## config.mk

```make
export PLATFORM = asap7
export DESIGN_NAME = cordic_arbiter
export DESIGN_NICKNAME = d
export VERILOG_FILES = /design/src/rtl/quad_cordic_pkg.sv /design/src/rtl/rr_pick.sv /design/src/rtl/cordic_arbiter.sv
export SDC_FILE = /design/constraint.sdc
export NUM_CORES = 1
export LEC_CHECK = 0
export BUFFER_PORTS_ARGS = -buffer_cell BUFx4_ASAP7_75t_R
export CAP_MARGIN = 20
export CORE_MARGIN = 2
export CORE_UTILIZATION = 39
export CORNER = BC
export DETAILED_ROUTE_END_ITERATION = 10
export GPL_TIMING_DRIVEN = 0
export MAX_ROUTING_LAYER = M5
export PLACE_DENSITY_LB_ADDON = 0.25
export SETUP_SLACK_MARGIN = 30.0
export SYNTH_ARGS = -nofsm -noshare
export SYNTH_HDL_FRONTEND = slang
export SYNTH_SLANG_ARGS = --single-unit
```

## constraint.sdc

```tcl
# times in ps, capacitances in fF
create_clock -name clk -period 270 [get_ports clk]
set_input_delay 27 -clock clk [delete_from_list [all_inputs] [get_ports clk]]
set_output_delay 27 -clock clk [all_outputs]
set_load 10 [all_outputs]
```

## src/rtl/quad_cordic_pkg.sv

```systemverilog
// Shared definitions for the cordic sharing arbiter: data width, cordic latency
// and the arbiter FSM state encoding.
package quad_cordic_pkg;

  localparam int CRD_W      = 24;
  localparam int ITERATIONS = 14;
  localparam int CRD_LAT    = ITERATIONS + 2;

  typedef enum logic [1:0] {
    IDLE  = 2'd0,
    ISSUE = 2'd1,
    WAIT  = 2'd2,
    RESP  = 2'd3
  } arb_state_t;

endpackage

```

## src/rtl/rr_pick.sv

```systemverilog
// Combinational round-robin picker: first asserted request at or above ptr,
// wrapping modulo N. Returns a one-hot grant and the matching binary index.
module rr_pick #(
  parameter int N  = 3,
  parameter int IW = (N > 1) ? $clog2(N) : 1
) (
  input  logic [N-1:0]  req,
  input  logic [IW-1:0] ptr,
  output logic [N-1:0]  grant,
  output logic [IW-1:0] idx,
  output logic          found
);

  int slot;

  always_comb begin
    // NOTE: every output gets a default before the loop so no path leaves one unassigned (no latch).
    grant = '0;
    idx   = '0;
    found = 1'b0;
    slot  = 0;
    for (int i = 0; i < N; i++) begin
      slot = int'(ptr) + i;
      if (slot >= N) slot = slot - N;
      if (!found && req[slot]) begin
        grant[slot] = 1'b1;
        idx         = IW'(slot);
        found       = 1'b1;
      end
    end
  end

endmodule

```

## src/rtl/cordic_arbiter.sv

```systemverilog
// Shares one vector-mode cordic among NUM_REQ requesters with round-robin grants,
// returns each result to its owner, and times out a cordic that never finishes.
module cordic_arbiter
  import quad_cordic_pkg::*;
#(
  parameter int NUM_REQ = 3,
  parameter int DW      = CRD_W,
  parameter int TIMEOUT = 31
) (
  input  logic                  clk,
  input  logic                  rst_n,
  input  logic [NUM_REQ-1:0]    req_valid,
  input  logic [NUM_REQ*DW-1:0] req_x,
  input  logic [NUM_REQ*DW-1:0] req_y,
  output logic [NUM_REQ-1:0]    req_ready,
  output logic [NUM_REQ-1:0]    rsp_valid,
  output logic [DW-1:0]         rsp_angle,
  output logic [DW-1:0]         rsp_magnitude,
  output logic                  rsp_err,
  output logic                  err_sticky,
  output logic                  busy,
  output logic                  crd_start,
  output logic [DW-1:0]         crd_x,
  output logic [DW-1:0]         crd_y,
  input  logic                  crd_done,
  input  logic [DW-1:0]         crd_angle,
  input  logic [DW-1:0]         crd_magnitude
);

  localparam int IW = (NUM_REQ > 1) ? $clog2(NUM_REQ) : 1;
  localparam int CW = $clog2(TIMEOUT + 1);

  // The watchdog must outlast a healthy cordic or every result would be a timeout.
  if (TIMEOUT <= CRD_LAT) begin : g_timeout_check
    $error("TIMEOUT must exceed the cordic latency");
  end

  arb_state_t           state;
  logic [IW-1:0]        rr_ptr;
  logic [IW-1:0]        owner;
  logic [CW-1:0]        wait_cnt;
  logic [NUM_REQ-1:0]   pick_grant;
  logic [IW-1:0]        pick_idx;
  logic                 pick_found;

  rr_pick #(
    .N  (NUM_REQ),
    .IW (IW)
  ) u_rr_pick (
    .req   (req_valid),
    .ptr   (rr_ptr),
    .grant (pick_grant),
    .idx   (pick_idx),
    .found (pick_found)
  );

  always_ff @(posedge clk or negedge rst_n) begin
    if (!rst_n) begin
      state         <= IDLE;
      rr_ptr        <= '0;
      owner         <= '0;
      wait_cnt      <= '0;
      req_ready     <= '0;
      rsp_valid     <= '0;
      rsp_angle     <= '0;
      rsp_magnitude <= '0;
      rsp_err       <= 1'b0;
      err_sticky    <= 1'b0;
      busy          <= 1'b0;
      crd_start     <= 1'b0;
      crd_x         <= '0;
      crd_y         <= '0;
    end else begin
      // NOTE: non-blocking assignments only, so every register samples pre-edge values.
      req_ready <= '0;
      rsp_valid <= '0;
      crd_start <= 1'b0;
      case (state)
        IDLE: begin
          if (pick_found) begin
            crd_x     <= req_x[pick_idx*DW +: DW];
            crd_y     <= req_y[pick_idx*DW +: DW];
            owner     <= pick_idx;
            req_ready <= pick_grant;
            crd_start <= 1'b1;
            busy      <= 1'b1;
            state     <= ISSUE;
          end
        end
        ISSUE: begin
          wait_cnt <= '0;
          state    <= WAIT;
        end
        WAIT: begin
          wait_cnt <= wait_cnt + 1'b1;
          // A real completion takes priority over a watchdog expiring in the same cycle.
          if (crd_done) begin
            rsp_angle     <= crd_angle;
            rsp_magnitude <= crd_magnitude;
            rsp_err       <= 1'b0;
            rsp_valid     <= NUM_REQ'(1) << owner;
            state         <= RESP;
          end else if (wait_cnt == CW'(TIMEOUT)) begin
            rsp_angle     <= '0;
            rsp_magnitude <= '0;
            rsp_err       <= 1'b1;
            err_sticky    <= 1'b1;
            rsp_valid     <= NUM_REQ'(1) << owner;
            state         <= RESP;
          end
        end
        RESP: begin
          rr_ptr <= (owner == IW'(NUM_REQ - 1)) ? '0 : owner + 1'b1;
          busy   <= 1'b0;
          state  <= IDLE;
        end
        default: state <= IDLE;
      endcase
    end
  end

endmodule
```

==> results of run 1 <==
-- logic make-up after synthesis --
group           share of synthesized area [%]
compound gates                           21.4
simple gates                             17.0
xor+xnor                                0.364
flops                                    50.3
buf+inv                                  10.9
other cells                            0.0496
-- per-stage QoR --
stage / setup WS, ps / std cells / util (%) / area, um^2 / hold WS [ps]
CTS: 50.4 / 1294 / 63.1 / 140 / 1.57
global route: 42.8 / 1300 / 63.4 / 141 / 0.287
detailed placement: 52.5 / 1160 / 57.3 / 127 / 37.2
global placement: 52.3 / 1160 / 57.3 / 127 / 36.8
floorplan: 75.6 / 748 / - / 93.2 / 10.1
finish: 48.1 / 1300 / 63.4 / 141 / 3.58
-- layer usage --
metal | vias up | global-route usage, % | part of all wire [%]
M1 | 3114 | - | -
M2 | 4263 | 18.9 | 34
M3 | 636 | 16.0 | 41
M4 | 150 | 6.81 | 17
M5 | 0 | 5.00 | 8.2
M6 | 0 | - | 0
M7 | - | - | 0
-- cell usage in the layout (no fill, tap or decap), types with 2 or more instances in the layout --
cell type    instances
BUFx4              303
BUFx2              141
INVx1              119
DFFASRHQNx1        117
TIEHIx1            117
AO21x1              58
AO32x1              51
AND2x2              50
OR3x1               50
OA211x2             48
NAND2x1             47
BUFx10              16
BUFx3               12
AND3x1               7
OAI21x1              7
BUFx6f               5
INVx5                5
BUFx12               4
INVx4                4
OA21x2               3
OR4x1                3
INVx2                2
NOR2x1               2
AO222x2              2
-- timing repair --
| action | in CTS | in global routing |
|---|---|---|
| hold buffers | 102 | 5 |
| endpoints found under the setup margin | 0 | 0 |
| endpoints found under the hold margin | 51 | 50 |
-- state kept, by name, summed over array words and instances (netlist names), 2 cells and up --
name / count
wait_cnt: 5
crd_y: 24
rr_ptr: 2
rsp_valid: 3
crd_x: 24
state: 2
rsp_angle: 24
owner: 2
req_ready: 3
rsp_magnitude: 24
-- power breakdown --
| part | internal [mW] | total, mW | switching [mW] |
|---|---|---|---|
| registers | 1.08 | 1.25 | 0.164 |
| clock network | 0.475 | 0.789 | 0.314 |
| logic | 1.22 | 3.02 | 1.80 |
| total | 2.78 | 5.05 | 2.28 |
-- cell type report --
type	instances	area (um^2)
tie cells	117	5.12
well taps	110	3.21
clock inverters	11	1.25
repair buffers	410	38.9
inverters	121	5.32
flip-flops and latches	117	44.4
plain buffers	51	4.26
clock buffers	21	4.30
fillers	1163	81.2
multi-input cells	342	34.1
-- path summary, 6_finish.rpt --
kind,start,end
worst max-delay path,rr_ptr[1],crd_x[0]
worst min-delay path,req_y[31],crd_y[7]
worst max register to register,rr_ptr[1],crd_x[0]
worst min register to register,err_sticky,err_sticky
max in group asynchronous,rst_n,crd_start
min in group asynchronous,rst_n,rsp_angle[13]
-- worst max-delay path, stage by stage (launching register included) --
cell and delay [ps]:
DFFASRHQNx1 45, INVx1 18, OR3x1 23, AO21x1 22, BUFx3 26, NAND2x2 21, BUFx3 24, OA211x2 22
==> qor.yml, run 1 <==
outcome: "finished clean"
antennaDiodeCount: 0
rows: 55
numCtsBuffers: 17
cts_htree_levels: 4
vias: 8163
areaGrowthSynthToFinish_pct: 59.9
reg2reg_slack_ps: 48
drive_above_1_share_pct: 50.8
path_class: "reg -> reg"
grt.total_usage_pct: 12.2
yosys-top-cells-count: "119 x INVx1, 117 x DFFASRHQNx1, 58 x AO21x1, 51 x AO32x1"
clock-root-buffer: "BUFx4"
synth-seq-area-share_pct: 50.3
coreArea_um2: 222
clkLatencyLatePin_ps: 61
drtIter0Drc: 262
ys.flop_type: "DFFASRHQNx1"
max_cap_viol_count: 0
fin_worst_skew_ps: 3.44
die_x_um: 19.0
cts.sinks: 117
drcViolationCount: 0
dp_hpwl_um: 2200
syn-cell-area_um2: 88.1
grt_overflow: 0
postRouteAntennaNets: 0
post-synth-top-area-cell: "DFFASRHQNx1"
finalCritPeriodShare_pct: 82.2
holdPathStages: 3
wl_per_cell_um: 2.22
final_nets: 1375
setup_viol_count_final: 0
io-pin-count: 304
slew_headroom_pct: 68.8
report.final.slew_viol_count: 0
grt_max_degree: 118
place.port_buffers: 302
finalPower_mw: 5.05
hold_viol: 0
drt-vias-per-instance: 6.28
path_clk_slew_ps: 11
cts_resized: 0
grt_pass1_vias: 7879
leakage_nw: 75.5
startpoint_type: "flop"
clockBufferDepth: 2
finalWeightedCongestion: 0.647
setup-tns-final_ps: 0
power_density_nw_per_um2: 35900
yosys_register_bits: 117
synth_area_leaders: "DFFASRHQNx1 50%, AO32x1 6.8%, OA211x2 6.4%, INVx1 5.9%, AO21x1 5.8%"
route.m4.wl_um: 487
r2r_cells: 7
cp-end-kind: "flop"
start_util_pct: 39.7
hold_path_class: "in -> reg"
grt_setup_unrepaired: "no"
syn_avg_cell_area_um2: 0.139
grt_pass1_wl_um: 4290
synth_most_common_cell: "INVx1"
yosys.area.top_type_share_pct: 50.3
routed_wl_um: 2880
required_ps: 316
die_area_um2: 362
fin_crit_ps: 222
irDropWorstVdd_v: 0.0121
wl_m2_um: 966
drtPass1Iterations: 4
dr_wl_m3_um: 1190
die_h_um: 19.0
yosysWarnings: 1
ys_types: 33
post-cts-setup-buffer-count: 0
synthArstFlopShare_pct: 100
tritoncts: "done"
netlist_instances: 632
crit_arrival_ps: 268
timing.fmax_mhz: 4510
cp_max_fo: 10
tightest_slew_ps: 99.8
(Power assumes the default switching activity.)
==> run 2, diff against run 1 <==
==> constraint.sdc (replaced) <==
# times in ps, capacitances in fF
create_clock -name clk -period 190 [get_ports clk]
set_input_delay 19 -clock clk [delete_from_list [all_inputs] [get_ports clk]]
set_output_delay 19 -clock clk [all_outputs]
set_load 10 [all_outputs]
==> run 2 against run 1 <==
Net effect: the run now ends with negative hold slack, negative setup slack unresolved; hold slack got worse by 11 ps; sequential cell count did not move; total power rose by 61%; core utilization rose by 9.0 points; combinational power rose by 72%; clock power rose by 48%; highest routed layer unchanged.
==> qor.yml, run 2 (synthesis results as in run 1) <==
rows: 55
path_buf_inv: 3
grt_pass1_wl_um: 4720
slew_headroom_pct: 6.50
startpoint_type: "flop"
seqPwrFrac_pct: 21.5
dr_wl_m3_um: 1440
wl_m2_um: 1060
fin_crit_ps: 200
setup-tns-final_ps: -294
cpPeakStageDelay_ps: 42
grt_max_degree: 118
m2_usage_pct: 20.6
grt_pass1_vias: 8747
leakage_nw: 94.4
start_util_pct: 39.7
cp_top_family: "compound AO/OA/AOI/OAI gates"
coreArea_um2: 222
path_clk_slew_ps: 11
gr-usage-m3_pct: 19.1
fin_cells: 1493
postRouteAntennaNets: 0
die_area_um2: 362
place.port_buffers: 302
grt_setup_unrepaired: "yes"
setup_viol_count_final: 48
hold_path_class: "in -> async"
critical_path.slowest_cell: "DFFASRHQNx1"
irDropWorstVdd_v: 0.0175
die_x_um: 19.0
combPwrFrac_pct: 64.0
switching_power_mw: 3.44
finalPower_mw: 8.12
clkLatencyLatePin_ps: 61
pwr-share-clk_pct: 14.5
dp_cells: 1160
layout_common_cells: "233 x BUFx2, 220 x BUFx4, 118 x INVx1, 117 x DFFASRHQNx1, 117 x TIEHIx1"
top_usage_layer: "M2"
drtIter0Drc: 204
final_nets: 1569
drcViolationCount: 0
violations: "negative hold slack, negative setup slack"
drive_above_1_share_pct: 58.1
vias: 9151
timing.fmax_mhz: 5000
fin_worst_skew_ps: 2.92
drt-vias-per-instance: 6.13
multi_input_area_um2: 34.7
die_h_um: 19.0
cts.sinks: 117
p_sw_share_pct: 42.4
cts_htree_levels: 4
worstPathCellList: "BUFx6f -> AO21x1 -> AO221x2 -> BUFx6f -> BUFx6f -> AND2x2 -> AO21x1 -> OA211x2"
path_class: "reg -> reg"
outcome: "finished, violations left"
required_ps: 245
antennaDiodeCount: 0
drtPass1Iterations: 4
numCtsBuffers: 17
report.final.slew_viol_count: 0
final_common_cell: "BUFx2"
max_cap_viol_count: 0
power_density_nw_per_um2: 50400
wl_per_cell_um: 2.16
grt_overflow: 0
finalWeightedCongestion: 0.638
tritoncts: "done"
worst_r2r_startpoint: "rr_ptr[0]"
reg2reg_slack_ps: -10
route.m4.wl_um: 505
routed_wl_um: 3220
hold_slack_ps: -6.93
clock-root-buffer: "BUFx4"
use_m4_pct: 6.50
io-pin-count: 304
grt.total_usage_pct: 13.4
dp_hpwl_um: 2200
cp_common_cell: "BUFx6f"
crit_arrival_ps: 256
fin_ws_ps: -10.1
r2r_cells: 8
tightest_slew_ps: 299
seq_area_um2: 44.4
cp_max_fo: 10
fillers: 979
cp-end-kind: "flop"
areaGrowthSynthToFinish_pct: 82.7
finalCritPeriodShare_pct: 105
intPower_mw: 4.67
clockBufferDepth: 2
regToRegEndpoint: "crd_y[20]"
hold_viol: 2
==> run 2: metal layers <==
| metal | share of wire [%] | up-vias |
|---|---|---|
| M7 | 0 | - |
| M6 | 0 | 0 |
| M5 | 6.4 | 0 |
| M4 | 16 | 148 |
| M3 | 45 | 724 |
| M2 | 33 | 4777 |
| M1 | - | 3502 |
==> run 2: timing repair <==
item	CTS	global route
cloned	10	2
setup buffers	62	22
pin swaps	14	7
endpoints found under the hold margin	102	11
resized for setup	65	104
setup endpoints to repair	156	191
hold buffers	198	8
==> run 2: metrics by stage <==
stage                     hold slack [ps]  cell area, um^2  setup slack (ps)  util, %
after floorplan                      2.10             93.7              2.27        -
final                               -6.93              161             -10.1     72.5
after global routing                -6.02              161             -13.5     72.5
after detailed placement             37.5              128             -15.6     57.5
after global placement               36.9              128             -14.2     57.5
after CTS                          0.0570              156             -9.69     70.2
==> run 2: how the worst max path moves through the flow <==
stage	start	end	slack (ps)	cells after the start
4_1_cts	rr_ptr[0]	crd_x[7]	-10	8
3_5_place_dp	rr_ptr[0]	crd_x[16]	-16	7
6_report	rr_ptr[0]	crd_y[20]	-10	8
5_1_grt	rr_ptr[0]	crd_y[20]	-14	8
3_3_place_gp	rr_ptr[1]	crd_y[21]	-14	7
2_1_floorplan	rr_ptr[0]	crd_x[0]	2	8
==> run 2: power groups by stage <==
stage                     clock (mW)  combinational [mW]  sequential [mW]
after floorplan                    0                3.16             1.76
final                           1.17                5.20             1.75
after CTS                       1.18                4.88             1.74
after detailed placement           0                4.28             1.79
after global placement             0                4.27             1.78
after global routing            1.21                5.35             1.77
==> run 2: layout make-up <==
class	count	area share [%]
Tap cell	110	1.99
Timing Repair Buffer	602	35.6
Clock buffer	27	3.27
Multi-Input combinational cell	344	21.6
Clock inverter	4	0.208
Buffer	51	3.29
Inverter	121	3.32
Sequential cell	117	27.6
Tie cell	117	3.18
==> run 3, diff against run 2 <==
--- a/config.mk
+++ b/config.mk
@@ -14,6 +14,7 @@
 export GPL_TIMING_DRIVEN = 0
 export MAX_ROUTING_LAYER = M5
 export PLACE_DENSITY_LB_ADDON = 0.25
+export RECOVER_POWER = 50
 export SETUP_SLACK_MARGIN = 30.0
 export SYNTH_ARGS = -nofsm -noshare
 export SYNTH_HDL_FRONTEND = slang
==> run 3 against run 2 <==
Net effect: the flow finishes with violations (max-capacitance violations, max-slew violations, negative setup slack); die area did not move; combinational power barely moved; worst setup slack improved by 0.17 ps; critical path depth did not move; design area fell by 0.24%; via count rose by 0.63%; clock power barely moved; sequential power barely moved; hold slack improved by 9.4 ps; global-route usage did not move; critical path type unchanged; critical endpoint unchanged; largest cell class unchanged.
==> qor.yml, run 3 (synthesis results as in run 1) <==
outcome: "finished, violations left"
violations: "max-capacitance violations, max-slew violations, negative setup slack"
fin_crit_ps: 200
report.final.slew_viol_count: 118
crit_arrival_ps: 255
drt-vias-per-instance: 6.17
fin_ws_ps: -9.90
wl_m2_um: 1060
io-pin-count: 304
power_density_nw_per_um2: 50400
tightest_slew_ps: 454
areaGrowthSynthToFinish_pct: 82.2
wl_per_cell_um: 2.16
leakage_nw: 94.0
finalCritPeriodShare_pct: 105
die_area_um2: 362
timing.fmax_mhz: 5000
route.m4.wl_um: 508
numCtsBuffers: 17
grt_pass1_wl_um: 4720
grt_setup_unrepaired: "yes"
fin_area_um2: 161
critical_path.slowest_cell: "DFFASRHQNx1"
setup-tns-final_ps: -292
final_common_cell: "BUFx2"
cpPeakStageDelay_ps: 42
antennaDiodeCount: 0
fin_cells: 1493
hold_viol: 0
die_x_um: 19.0
cts_htree_levels: 4
max_cap_viol_count: 1
postRouteAntennaNets: 0
finalWeightedCongestion: 0.638
cp_max_fo: 10
worstPathCellList: "BUFx6f -> AO21x1 -> AO221x2 -> BUFx6f -> BUFx6f -> AND2x2 -> AO21x1 -> OA211x2"
dr_wl_m3_um: 1450
clock-root-buffer: "BUFx4"
hold_path_class: "in -> reg"
fin_worst_skew_ps: 2.93
start_util_pct: 39.7
drcViolationCount: 0
rows: 55
irDropWorstVdd_v: 0.0175
required_ps: 245
finalPower_mw: 8.10
final_core_util_pct: 72.3
dp_hpwl_um: 2200
slew_headroom_pct: -42.0
setup_viol_count_final: 48
drive_above_1_share_pct: 58.1
cp_top_family: "compound AO/OA/AOI/OAI gates"
place.port_buffers: 302
grt_pass1_vias: 8747
path_class: "reg -> reg"
vias: 9209
tritoncts: "done"
layout_common_cells: "244 x BUFx2, 214 x BUFx4, 118 x INVx1, 117 x DFFASRHQNx1, 117 x TIEHIx1"
path_clk_slew_ps: 10
cp_common_cell: "BUFx6f"
routed_wl_um: 3220
drtPass1Iterations: 4
clkLatencyLatePin_ps: 61
post_dp_cell_area_um2: 128
dp_cells: 1160
grt.total_usage_pct: 13.4
cp-end-kind: "flop"
final_nets: 1569
grt_max_degree: 118
drtIter0Drc: 212
path_buf_inv: 3
grt_overflow: 0
startpoint_type: "flop"
cts.sinks: 117
die_h_um: 19.0
clockBufferDepth: 2
coreArea_um2: 222
run 3: cell count changes in the layout (fill, tap and decap cells not counted):
cell | before | now
BUFx4f | 55 | 52
BUFx3 | 84 | 83
BUFx2 | 233 | 244
BUFx4 | 220 | 214
BUFx6f | 61 | 60
run 3: stage by stage:
step                      hold WS [ps]  setup slack (ps)
after floorplan                   2.10              2.27
after global placement            36.9             -14.2
after detailed placement          37.5             -15.6
after CTS                       0.0570             -9.69
after global routing            0.0514             -13.5
final                             2.50             -9.90
run 3: path summary, 6_finish.rpt:
kind / start / end / slack [ps] / cells after the start
min in group asynchronous: rst_n / rsp_angle[17] / 29 / 2
worst min register to register: owner[1] / rsp_valid[0] / 45 / 1
worst max register to register: rr_ptr[0] / crd_y[20] / -10 / 8
worst min-delay path: crd_magnitude[14] / rsp_magnitude[14] / 2 / 4
max in group asynchronous: rst_n / wait_cnt[4] / 44 / 2
worst max-delay path: rr_ptr[0] / crd_y[20] / -10 / 8
run 3: cell type report:
cell class              count  area (um^2)
multi-input cells         344         34.7
fillers                   989         61.6
flip-flops and latches    117         44.4
inverters                 121         5.34
clock buffers              27         5.26
tie cells                 117         5.12
well taps                 110         3.21
clock inverters             4        0.335
plain buffers              51         5.22
repair buffers            602         57.0
run 3: worst register-to-register path, stage by stage, from the launching register on:
cell and delay (ps):
DFFASRHQNx1 42, BUFx6f 18, AO21x1 19, AO221x2 29, BUFx6f 16, BUFx6f 16, AND2x2 17, AO21x1 16
OA211x2 23
run 3: repair_timing:
item                                   CTS  global route
gates cloned                            10             2
pin swaps                               14             7
hold buffers                           198             8
endpoints found under the hold margin  102            11
setup buffers                           62            22
setup endpoints to repair              156           191
gates resized for setup                 65           104
run 3: report_power, final:
part / leakage [nW] / total [mW] / internal [mW] / switching [mW]
Sequential: 13.6 / 1.75 / 1.55 / 0.204
Combinational: 75.2 / 5.17 / 2.33 / 2.84
Clock: 5.21 / 1.17 / 0.778 / 0.395
run 3: routing by layer:
layer	global-route usage [%]	part of all wire, %	vias up
M7	-	0	-
M6	-	0	0
M5	4.55	6.4	0
M4	6.50	16	148
M3	19.1	45	745
M2	20.6	33	4814
M1	-	-	3502
